$ cat src/rtl/spi_pkg.sv
// Shared SPI master types: FSM states, SPI mode encodings and a constant clog2.
package spi_pkg;

   typedef enum logic [2:0] {
      IDLE,
      SETUP,
      XFER,
      HOLD,
      RELEASE
   } spi_state_t;

   // SPI modes encoded as {cpol, cpha}
   localparam logic [1:0] MODE0 = 2'b00;
   localparam logic [1:0] MODE1 = 2'b01;
   localparam logic [1:0] MODE2 = 2'b10;
   localparam logic [1:0] MODE3 = 2'b11;

   // Ceiling log2 usable in parameter and localparam expressions
   function automatic int unsigned clog2(input int unsigned value);
      int unsigned res;
      res = 0;
      while ((64'd1 << res) < 64'(value)) res = res + 1;
      return res;
   endfunction

endpackage

$ cat src/rtl/spi_clk_tick.sv
// Half-period timer: emits a one-cycle tick every CLK_DIV enabled cycles.
module spi_clk_tick
   import spi_pkg::*;
#(
   parameter int unsigned CLK_DIV = 500
) (
   input  logic clk,
   input  logic rst,
   input  logic en,
   input  logic clr,
   output logic tick_c
);

   localparam int unsigned CNT_W = clog2(CLK_DIV);

   logic [CNT_W-1:0] cnt;

   assign tick_c = en && !clr && (cnt == CNT_W'(CLK_DIV - 1));

   // Count 0..CLK_DIV-1 and wrap; clear has priority over counting
   always_ff @(posedge clk) begin
      if (rst || clr) begin
         cnt <= '0;
      end else if (en) begin
         cnt <= tick_c ? '0 : cnt + CNT_W'(1);
      end
   end

endmodule

$ cat src/rtl/spi_master_multi.sv
// SPI master with per-transfer mode, bit order, chip-select hold and multiple chip selects.
module spi_master_multi
   import spi_pkg::*;
#(
   parameter int unsigned DATA_W  = 8,
   parameter int unsigned CLK_DIV = 500,
   parameter int unsigned NUM_CS  = 1,
   parameter int unsigned CS_W    = (clog2(NUM_CS) > 0) ? clog2(NUM_CS) : 1
) (
   input  logic              clk,
   input  logic              rst,
   input  logic              start,
   input  logic [DATA_W-1:0] tx_data,
   input  logic [CS_W-1:0]   cs_sel,
   input  logic              cpol,
   input  logic              cpha,
   input  logic              lsb_first,
   input  logic              hold_cs,
   input  logic              release_cs,
   output logic              busy,
   output logic              done,
   output logic [DATA_W-1:0] rx_data,
   output logic              sclk,
   output logic              mosi,
   input  logic              miso,
   output logic [NUM_CS-1:0] cs_n
);

   localparam int unsigned     BC_W    = clog2(2 * DATA_W) + 1;
   localparam logic [BC_W-1:0] LAST_HP = BC_W'(2 * DATA_W - 1);

   spi_state_t        state, state_d;
   logic [DATA_W-1:0] tx_sh, tx_sh_d, rx_sh, rx_sh_d, rx_data_d;
   logic [BC_W-1:0]   hp, hp_d;
   logic              cpol_q, cpol_d, cpha_q, cpha_d, lsb_q, lsb_d, hold_q, hold_d;
   logic              busy_d, done_d, sclk_d, mosi_d;
   logic [NUM_CS-1:0] cs_n_d;
   logic              tick_en, tick_clr, tick_c;
   logic              load, leading, last;

   function automatic logic first_bit(input logic [DATA_W-1:0] v, input logic lsb);
      return lsb ? v[0] : v[DATA_W-1];
   endfunction

   function automatic logic [DATA_W-1:0] shift_out(input logic [DATA_W-1:0] v, input logic lsb);
      return lsb ? (v >> 1) : (v << 1);
   endfunction

   assign tick_en  = (state == SETUP) || (state == XFER) || (state == RELEASE);
   assign tick_clr = !tick_en;

   spi_clk_tick #(
      .CLK_DIV (CLK_DIV)
   ) u_tick (
      .clk    (clk),
      .rst    (rst),
      .en     (tick_en),
      .clr    (tick_clr),
      .tick_c (tick_c)
   );

   // Next-state and next-output logic
   always_comb begin
      state_d   = state;
      tx_sh_d   = tx_sh;
      rx_sh_d   = rx_sh;
      rx_data_d = rx_data;
      hp_d      = hp;
      cpol_d    = cpol_q;
      cpha_d    = cpha_q;
      lsb_d     = lsb_q;
      hold_d    = hold_q;
      done_d    = 1'b0;
      sclk_d    = sclk;
      mosi_d    = mosi;
      cs_n_d    = cs_n;
      load      = 1'b0;
      leading   = 1'b0;
      last      = 1'b0;

      case (state)
         IDLE: begin
            sclk_d = cpol;
            mosi_d = 1'b1;
            cs_n_d = '1;
            if (start) begin
               state_d = SETUP;
               cpol_d  = cpol;
               cpha_d  = cpha;
               load    = 1'b1;
               for (int i = 0; i < NUM_CS; i++) cs_n_d[i] = (cs_sel != CS_W'(i));
            end
         end
         SETUP: begin
            if (tick_c) state_d = XFER;
         end
         XFER: begin
            if (tick_c) begin
               // toggle number hp+1: odd toggles are leading edges
               leading = !hp[0];
               last    = (hp == LAST_HP);
               sclk_d  = !sclk;
               hp_d    = hp + BC_W'(1);
               if (leading != cpha_q) begin
                  rx_sh_d = lsb_q ? {miso, rx_sh[DATA_W-1:1]} : {rx_sh[DATA_W-2:0], miso};
               end
               if (cpha_q ? leading : (!leading && !last)) begin
                  mosi_d  = first_bit(tx_sh, lsb_q);
                  tx_sh_d = shift_out(tx_sh, lsb_q);
               end
               if (last) begin
                  sclk_d    = cpol_q;
                  rx_data_d = rx_sh_d;
                  done_d    = 1'b1;
                  if (hold_q) begin
                     state_d = HOLD;
                  end else begin
                     state_d = RELEASE;
                     cs_n_d  = '1;
                     mosi_d  = 1'b1;
                  end
               end
            end
         end
         HOLD: begin
            sclk_d = cpol_q;
            if (start) begin
               state_d = XFER;
               load    = 1'b1;
            end else if (release_cs) begin
               state_d = RELEASE;
               cs_n_d  = '1;
               mosi_d  = 1'b1;
            end
         end
         RELEASE: begin
            cs_n_d = '1;
            mosi_d = 1'b1;
            if (tick_c) state_d = IDLE;
         end
         default: state_d = IDLE;
      endcase

      // Word capture shared by IDLE and HOLD starts; cpha=0 presents the first bit now
      if (load) begin
         lsb_d  = lsb_first;
         hold_d = hold_cs;
         hp_d   = '0;
         if (!cpha_d) begin
            mosi_d  = first_bit(tx_data, lsb_first);
            tx_sh_d = shift_out(tx_data, lsb_first);
         end else begin
            tx_sh_d = tx_data;
         end
      end

      busy_d = (state_d != IDLE);
   end

   // State and registered outputs
   always_ff @(posedge clk) begin
      if (rst) begin
         state   <= IDLE;
         tx_sh   <= '0;
         rx_sh   <= '0;
         rx_data <= '0;
         hp      <= '0;
         cpol_q  <= 1'b0;
         cpha_q  <= 1'b0;
         lsb_q   <= 1'b0;
         hold_q  <= 1'b0;
         busy    <= 1'b0;
         done    <= 1'b0;
         sclk    <= 1'b0;
         mosi    <= 1'b1;
         cs_n    <= '1;
      end else begin
         state   <= state_d;
         tx_sh   <= tx_sh_d;
         rx_sh   <= rx_sh_d;
         rx_data <= rx_data_d;
         hp      <= hp_d;
         cpol_q  <= cpol_d;
         cpha_q  <= cpha_d;
         lsb_q   <= lsb_d;
         hold_q  <= hold_d;
         busy    <= busy_d;
         done    <= done_d;
         sclk    <= sclk_d;
         mosi    <= mosi_d;
         cs_n    <= cs_n_d;
      end
   end

endmodule

$ cat config.mk
export PLATFORM = asap7
export DESIGN_NAME = spi_master_multi
export DESIGN_NICKNAME = d
export VERILOG_FILES = /design/src/rtl/spi_pkg.sv /design/src/rtl/spi_clk_tick.sv /design/src/rtl/spi_master_multi.sv
export SDC_FILE = /design/constraint.sdc
export NUM_CORES = 1
export LEC_CHECK = 0
export ABC_AREA = 1
export BUFFER_PORTS_ARGS = -buffer_cell BUFx2_ASAP7_75t_R
export CAP_MARGIN = 20
export CORE_MARGIN = 3
export CORE_UTILIZATION = 40
export CORNER = BC
export CTS_CLUSTER_DIAMETER = 5
export DETAILED_ROUTE_END_ITERATION = 10
export GPL_ROUTABILITY_DRIVEN = 0
export HOLD_SLACK_MARGIN = 5.0
export SLEW_MARGIN = 30
export SYNTH_ARGS = -nofsm -noshare
export SYNTH_HDL_FRONTEND = slang
export SYNTH_SLANG_ARGS = --single-unit
$ cat constraint.sdc
# times in ps, capacitances in fF
create_clock -name clk -period 500 [get_ports clk]
set_input_delay 75 -clock clk [delete_from_list [all_inputs] [get_ports clk]]
set_output_delay 75 -clock clk [all_outputs]
set_load 0.5 [all_outputs]
Word level (Yosys, flattened, before mapping)
Index checks and enable logic that the tools add are counted.
- memories: 0
- bits in registers: 50
- latch bits: 0
- output and inout port bits: 13
- logic and storage cells: 103
- memory bits (read-only): 0
- RAM bits: 0
- mux-type cells: 46
- add/sub/neg operators: 2
- magnitude comparators: 0
- bitwise operators: 2
- $mul: 0
- shift operators: 0
- equal/unequal tests: 12
- reduce and logical (&&, ||, !) cells: 26
- div/mod/pow operators: 0
- operator list (operator ; count):
    2-to-1 mux 8 bit ; 9
    2-to-1 mux 1 bit ; 24
    2-to-1 mux 3 bit ; 8
    one-hot mux 3 bit (5 select lines) ; 1
    adder 9 x 1 -> 9 bit (second input constant) ; 1
    == test 9 bit (second input constant) ; 1
    2-to-1 mux 9 bit ; 1
    == test 3 x 2 -> 1 bit (second input constant) ; 2
    != test 2 bit (second input constant) ; 3
    one-hot mux 1 bit (3 select lines) ; 2
    AND reduction 2 bit ; 3
    AND reduction 3 bit ; 2
    AND reduction 6 bit ; 1
    nonzero test 2 bit ; 3
    nonzero test 3 bit ; 2
    OR reduction 2 bit ; 3
    adder 5 x 1 -> 5 bit (second input constant) ; 1
    == test 5 x 4 -> 1 bit (second input constant) ; 1
    zero test 1 bit ; 4
    != test 2 x 1 -> 1 bit (second input constant) ; 2
    one-hot mux 1 bit (4 select lines) ; 1
    nonzero test 4 bit ; 1
    == test 3 x 1 -> 1 bit (second input constant) ; 1
    == test 3 bit (second input constant) ; 1
    6 further kinds ; 10

Depth between registers and ports, before layout
- word-level depth: 11
- depth in mapped cells: 10
- depth with buffers taken out: 10

Modules after synthesis
From an unflattened synthesis, not the netlist that was laid out.
- cells, all modules: 410
- area total of the unflattened synthesis: 48.828 um^2
- by module, submodules not included (module ; instances ; area an instance (um^2) ; seq. area each (um^2) ; cells an instance):
    spi_master_multi ; 1 ; 40.343 ; 11.956 ; 346
    spi_clk_tick ; 1 ; 8.486 ; 2.624 ; 64

Least setup slack after synthesis
Ideal clock, no wire load.
- path type: in2reg
- start: in start
- end: reg tx_sh[3]
- arrival: 204.1 ps
- setup time: 13.9 ps
- stages on the path: 8
- data required time: 486.1 ps
- path buffers: 1
- path slack: 282.0 ps
- cells stage by stage: NAND2x1 -> NOR2x2 -> AOI21x1 -> INVx2 -> AO21x1 -> BUFx6f -> OR2x2 -> AOI21x1
- cells in the longest elaborated chain, start to end: 4
- elaborated cells on any way between the ends: 10
- classes of those cells: 6 x mux; 4 x reduce/logical
- ends and longest elaborated chain (what ; line ; source):
    start: declaration ; spi_master_multi.sv:12 ; input logic start,
    2-to-1 mux 1 bit, on equally long branches ; spi_master_multi.sv:86, spi_master_multi.sv:127 ;
    2-to-1 mux 1 bit, on equally long branches ; - ;
    nonzero test 2 bit (no line) / 2-to-1 mux 8 bit (equally long branches) ; - ;
    AND reduction 3 bit (no line) / 2-to-1 mux 8 bit (equally long branches) ; - ;
    end signal: assignment ; spi_master_multi.sv:179 ; tx_sh <= tx_sh_d;
    end: declaration ; spi_master_multi.sv:33 ; logic [DATA_W-1:0] tx_sh, tx_sh_d, rx_sh, rx_sh_d, rx_data_d;
Parallel ways exist; a longest one is shown, timed or not.
A chain may end at the register's enable or synchronous reset.

Final worst setup path
- start: reg state[0]
- end: reg tx_sh[0]
- cells in the longest elaborated chain, start to end: 6
- elaborated cells on any way between the ends: 17
- classes of those cells: 4 x eq/ne; 4 x mux; 9 x reduce/logical
- ends and longest elaborated chain (what ; line ; source):
    start: declaration ; spi_master_multi.sv:32 ; spi_state_t state, state_d;
    start signal: assignment ; spi_master_multi.sv:178 ; state <= state_d;
    == test 3 x 1 -> 1 bit / == test 3 x 2 -> 1 bit (equally long branches) ; spi_master_multi.sv:49, spi_master_multi.sv:81 ;
    logical OR 1 bit (2 in series) ; spi_master_multi.sv:49 ; assign tick_en = (state == SETUP) || (state == XFER) || (state == RELEASE);
    logical AND 1 bit ; spi_clk_tick.sv:18 ; assign tick_c = en && !clr && (cnt == CNT_W'(CLK_DIV - 1));
    nonzero test 2 bit (no line) ; - ;
    AND reduction 3 bit (no line) ; - ;
Parallel ways exist; a longest one is shown, timed or not.

==> metrics.md <==
| Metric | Value |
|---|---|
| Fin Setup TNS | 0 ps |
| Relative slew margins | 67.9% |
| IO Count | 31 |
| Placed cell area | 50.0 um2 |
| DP HPWL | 673 um |
| Reg2reg setup slack | 224 ps |
| FF-to-FF Start | state[0] |
| Mean Syn Cell Area | 0.120 um2 |
| Compound-cell area share of the yosys netlist | 29.8% |
| Clock Power Share | 26.1% |
| Final period util | 55.2% |
| Worst Tran Pin Value | 103 ps |
| Worst vdd ir | 0.00226 V |
| CP Capture Type | flop |
| Internal power | 214 uW |
| Post-layout minimum cycle time | 276 ps |
| Max Cap Viol | 0 |
| Most frequent cells in the layout | INVx1, DFFHQNx1, NAND2x1, NOR2x1 |
| Comb power frac | 21.4% |
| ANT cells | 0 |
| CP startpoint | state[0] |
| Setup CP Type | flop to flop |
| R2r endpoint | tx_sh[0] |
| Die area | 283 um2 |
| Warnings, synthesis | 1 |
| Syn nets | 407 |
| Tot Pwr | 308 uW |
| Max Freq | 3.62 GHz |
| Htree depth | 2 |
| Drt wl/cell | 1.77 um |
| Final ANT Viol Nets | 0 |
| CP Launch Type | flop |
| Cells after DPL | 483 |
| Setup Buffers After CTS | 0 |
| Pwr/cell area | 6060 nW/um2 |
| Share of layout cells above drive strength 1 | 26.3% |
| Max layer used | M5 |
| Setup Viol. Count Final | 0 |
| Hold wc startpoint | rx_data[1] |
| Clock buffer depth | 2 |
| Final core occ | 45.0% |
| M2 WL | 390 um |
| Post-synth ARST share | 0% |
| Chip height | 16.8 um |
| Floorplan core area | 113 um2 |
| Hold path cells | 1 |
| Via/cell ratio | 6.18 |
| Psw | 94.6 uW |
| Total area of sequential cells | 14.6 um2 |
| Die X | 16.8 um |
| Area Growth Syn to Fin | 8.82% |
| RSZ-0062 raised after global routing | false |
| Total CTS buffers | 5 |
| Hold buffers post-CTS | 0 |
| Leak Pwr | 29.7 nW |
| Commonest non-fill, non-tap cell in the layout | INVx1 |
| Multi-input logic area | 28.5 um2 |
| Final hold vios | 0 |
| Largest family of logic cells by synthesized area | simple AND/OR/NAND/NOR gates |
| Synth Instances | 389 |
| Fin nets | 431 |
| Simple-Gate Fraction of Synth Area | 30.9% |
| Vias in the first global route | 2,875 |
| Largest fanout on the critical path | 11 |
| Sw frac | 30.7% |
| Clock tree root buffer cell | BUFx4 |
| Sequential Power Share | 52.4% |
| Netlist cell types | 29 |
| Post-Syn Area | 46.8 um2 |
| Xor and xnor area share after synthesis | 0.343% |
| Main synth FF type | DFFHQNx1 |
| Design area | 50.9 um2 |
| Data arrival, critical path | 311 ps |
| Starting Density | 41.3% |
| Skew final | 4.03 ps |
| Yosys reg bits | 50 |
| Worst hold slack | 41.4 ps |
| Tot GR Track Use | 3.80% |
| Final max-slew violation count | 0 |
| Non-Filler Instances | 492 |
| Drt pass-1 iters | 2 |
| Worst path required time | 534 ps |
| Clock-pin slew on the worst setup and hold paths | 23 ps |
| Post-cts repair resize count | 0 |
| DR WL M3 | 394 um |
| First-pass GRT wire length | 1410 um |
| Status | finished, final reports clean |
| Grt total ovfl | 0 |
| Initial detailed-routing violation count | 45 |
| PortBufs | 30 |
| Class of the worst hold path | flop to flop |
| Final Routed Wirelength | 870 um |
| Post-route setup slack | 224 ps |
| TritonCTS clock tree | built |
| Core Rows | 39 |
| Largest net degree at the start of global routing | 26 |
| Min-Delay Endpoint | rx_data[1] |
| Placement Setup Slack | 202 ps |
| Post-synthesis sequential area ratio | 31.2% |
| DRC | 0 |
| Clock Sinks | 50 |
| Post-synthesis adder-cell area fraction | 0% |
| R2R depth | 8 |
| WL M4 | 66 um |
| Fillers | 615 |
| Via count | 3,042 |
| Clk Latency, worst-skew pair | 45 ps |
-- power by group through the flow --
| stage | Clock, mW | Combinational (mW) | Sequential [mW] |
|---|---|---|---|
| 2_1_floorplan | 0 | 0.0595 | 0.166 |
| 4_1_cts | 0.0828 | 0.0661 | 0.162 |
| 6_report | 0.0806 | 0.0661 | 0.162 |
| 5_1_grt | 0.0867 | 0.0698 | 0.162 |
| 3_5_place_dp | 0 | 0.0659 | 0.168 |
| 3_3_place_gp | 0 | 0.0657 | 0.168 |
-- worst max-delay path: stages (launching register included) --
cell      delay [ps]
DFFHQNx1          64
NAND2x2           28
NOR2x2            15
AOI21x1           37
BUFx6f            25
INVx2             10
AO21x1            43
OR2x2             29
AOI21x1            8
-- how the worst max path moves through the flow --
stage / end / slack, ps / cells past startpoint
floorplan: tx_sh[3] / 282 / 8
global placement: tx_sh[3] / 205 / 8
detailed placement: tx_sh[6] / 202 / 8
CTS: tx_sh[6] / 218 / 7
global route: tx_sh[0] / 215 / 8
finish: tx_sh[0] / 224 / 8
-- area by class of cell --
type / instances / share of cell area, %
multi-input cells: 271 / 56.1
flip-flops and latches: 50 / 28.6
inverters: 54 / 4.78
repair buffers: 31 / 4.58
well taps: 78 / 4.47
clock buffers: 7 / 1.29
clock inverters: 1 / 0.143
-- synth_stat cells, types with 4 or more instances --
master | instances | area [um2]
INVx1 | 51 | 2.23
DFFHQNx1 | 50 | 14.6
NAND2x1 | 48 | 4.20
NOR2x1 | 44 | 3.85
AOI21x1 | 32 | 3.73
AND2x2 | 28 | 2.45
AO21x1 | 23 | 2.01
OAI21x1 | 22 | 2.57
OA21x2 | 21 | 2.14
AND3x1 | 10 | 0.875
BUFx2 | 9 | 0.656
AOI211x1 | 6 | 1.05
AOI221x1 | 6 | 1.22
OR2x2 | 5 | 0.437
OAI22x1 | 4 | 0.583
-- logic make-up after synthesis --
kind of cell              count (synthesis)
and+or+nand+nor                         151
AOI/OAI and AO/OA                       119
buffers and inverters                    68
DFF                                      50
xor gates and xnor gates                  1
-- per-layer routing --
layer	up-vias	GRT usage, %
M3	87	6.81
M4	19	1.71
M7	-	0
M5	0	1.21
M1	1312	-
M2	1624	8.81
M6	0	0
-- registers in the layout, indices dropped and copies added, names as in the netlist --
signal      count
state           3
lsb_q           1
cpha_q          1
busy            1
rx_sh           8
cpol_q          1
mosi            1
hold_q          1
hp              5
done            1
cs_n            1
u_tick.cnt      9
sclk            1
rx_data         8
tx_sh           8
(Power assumes the default switching activity.)
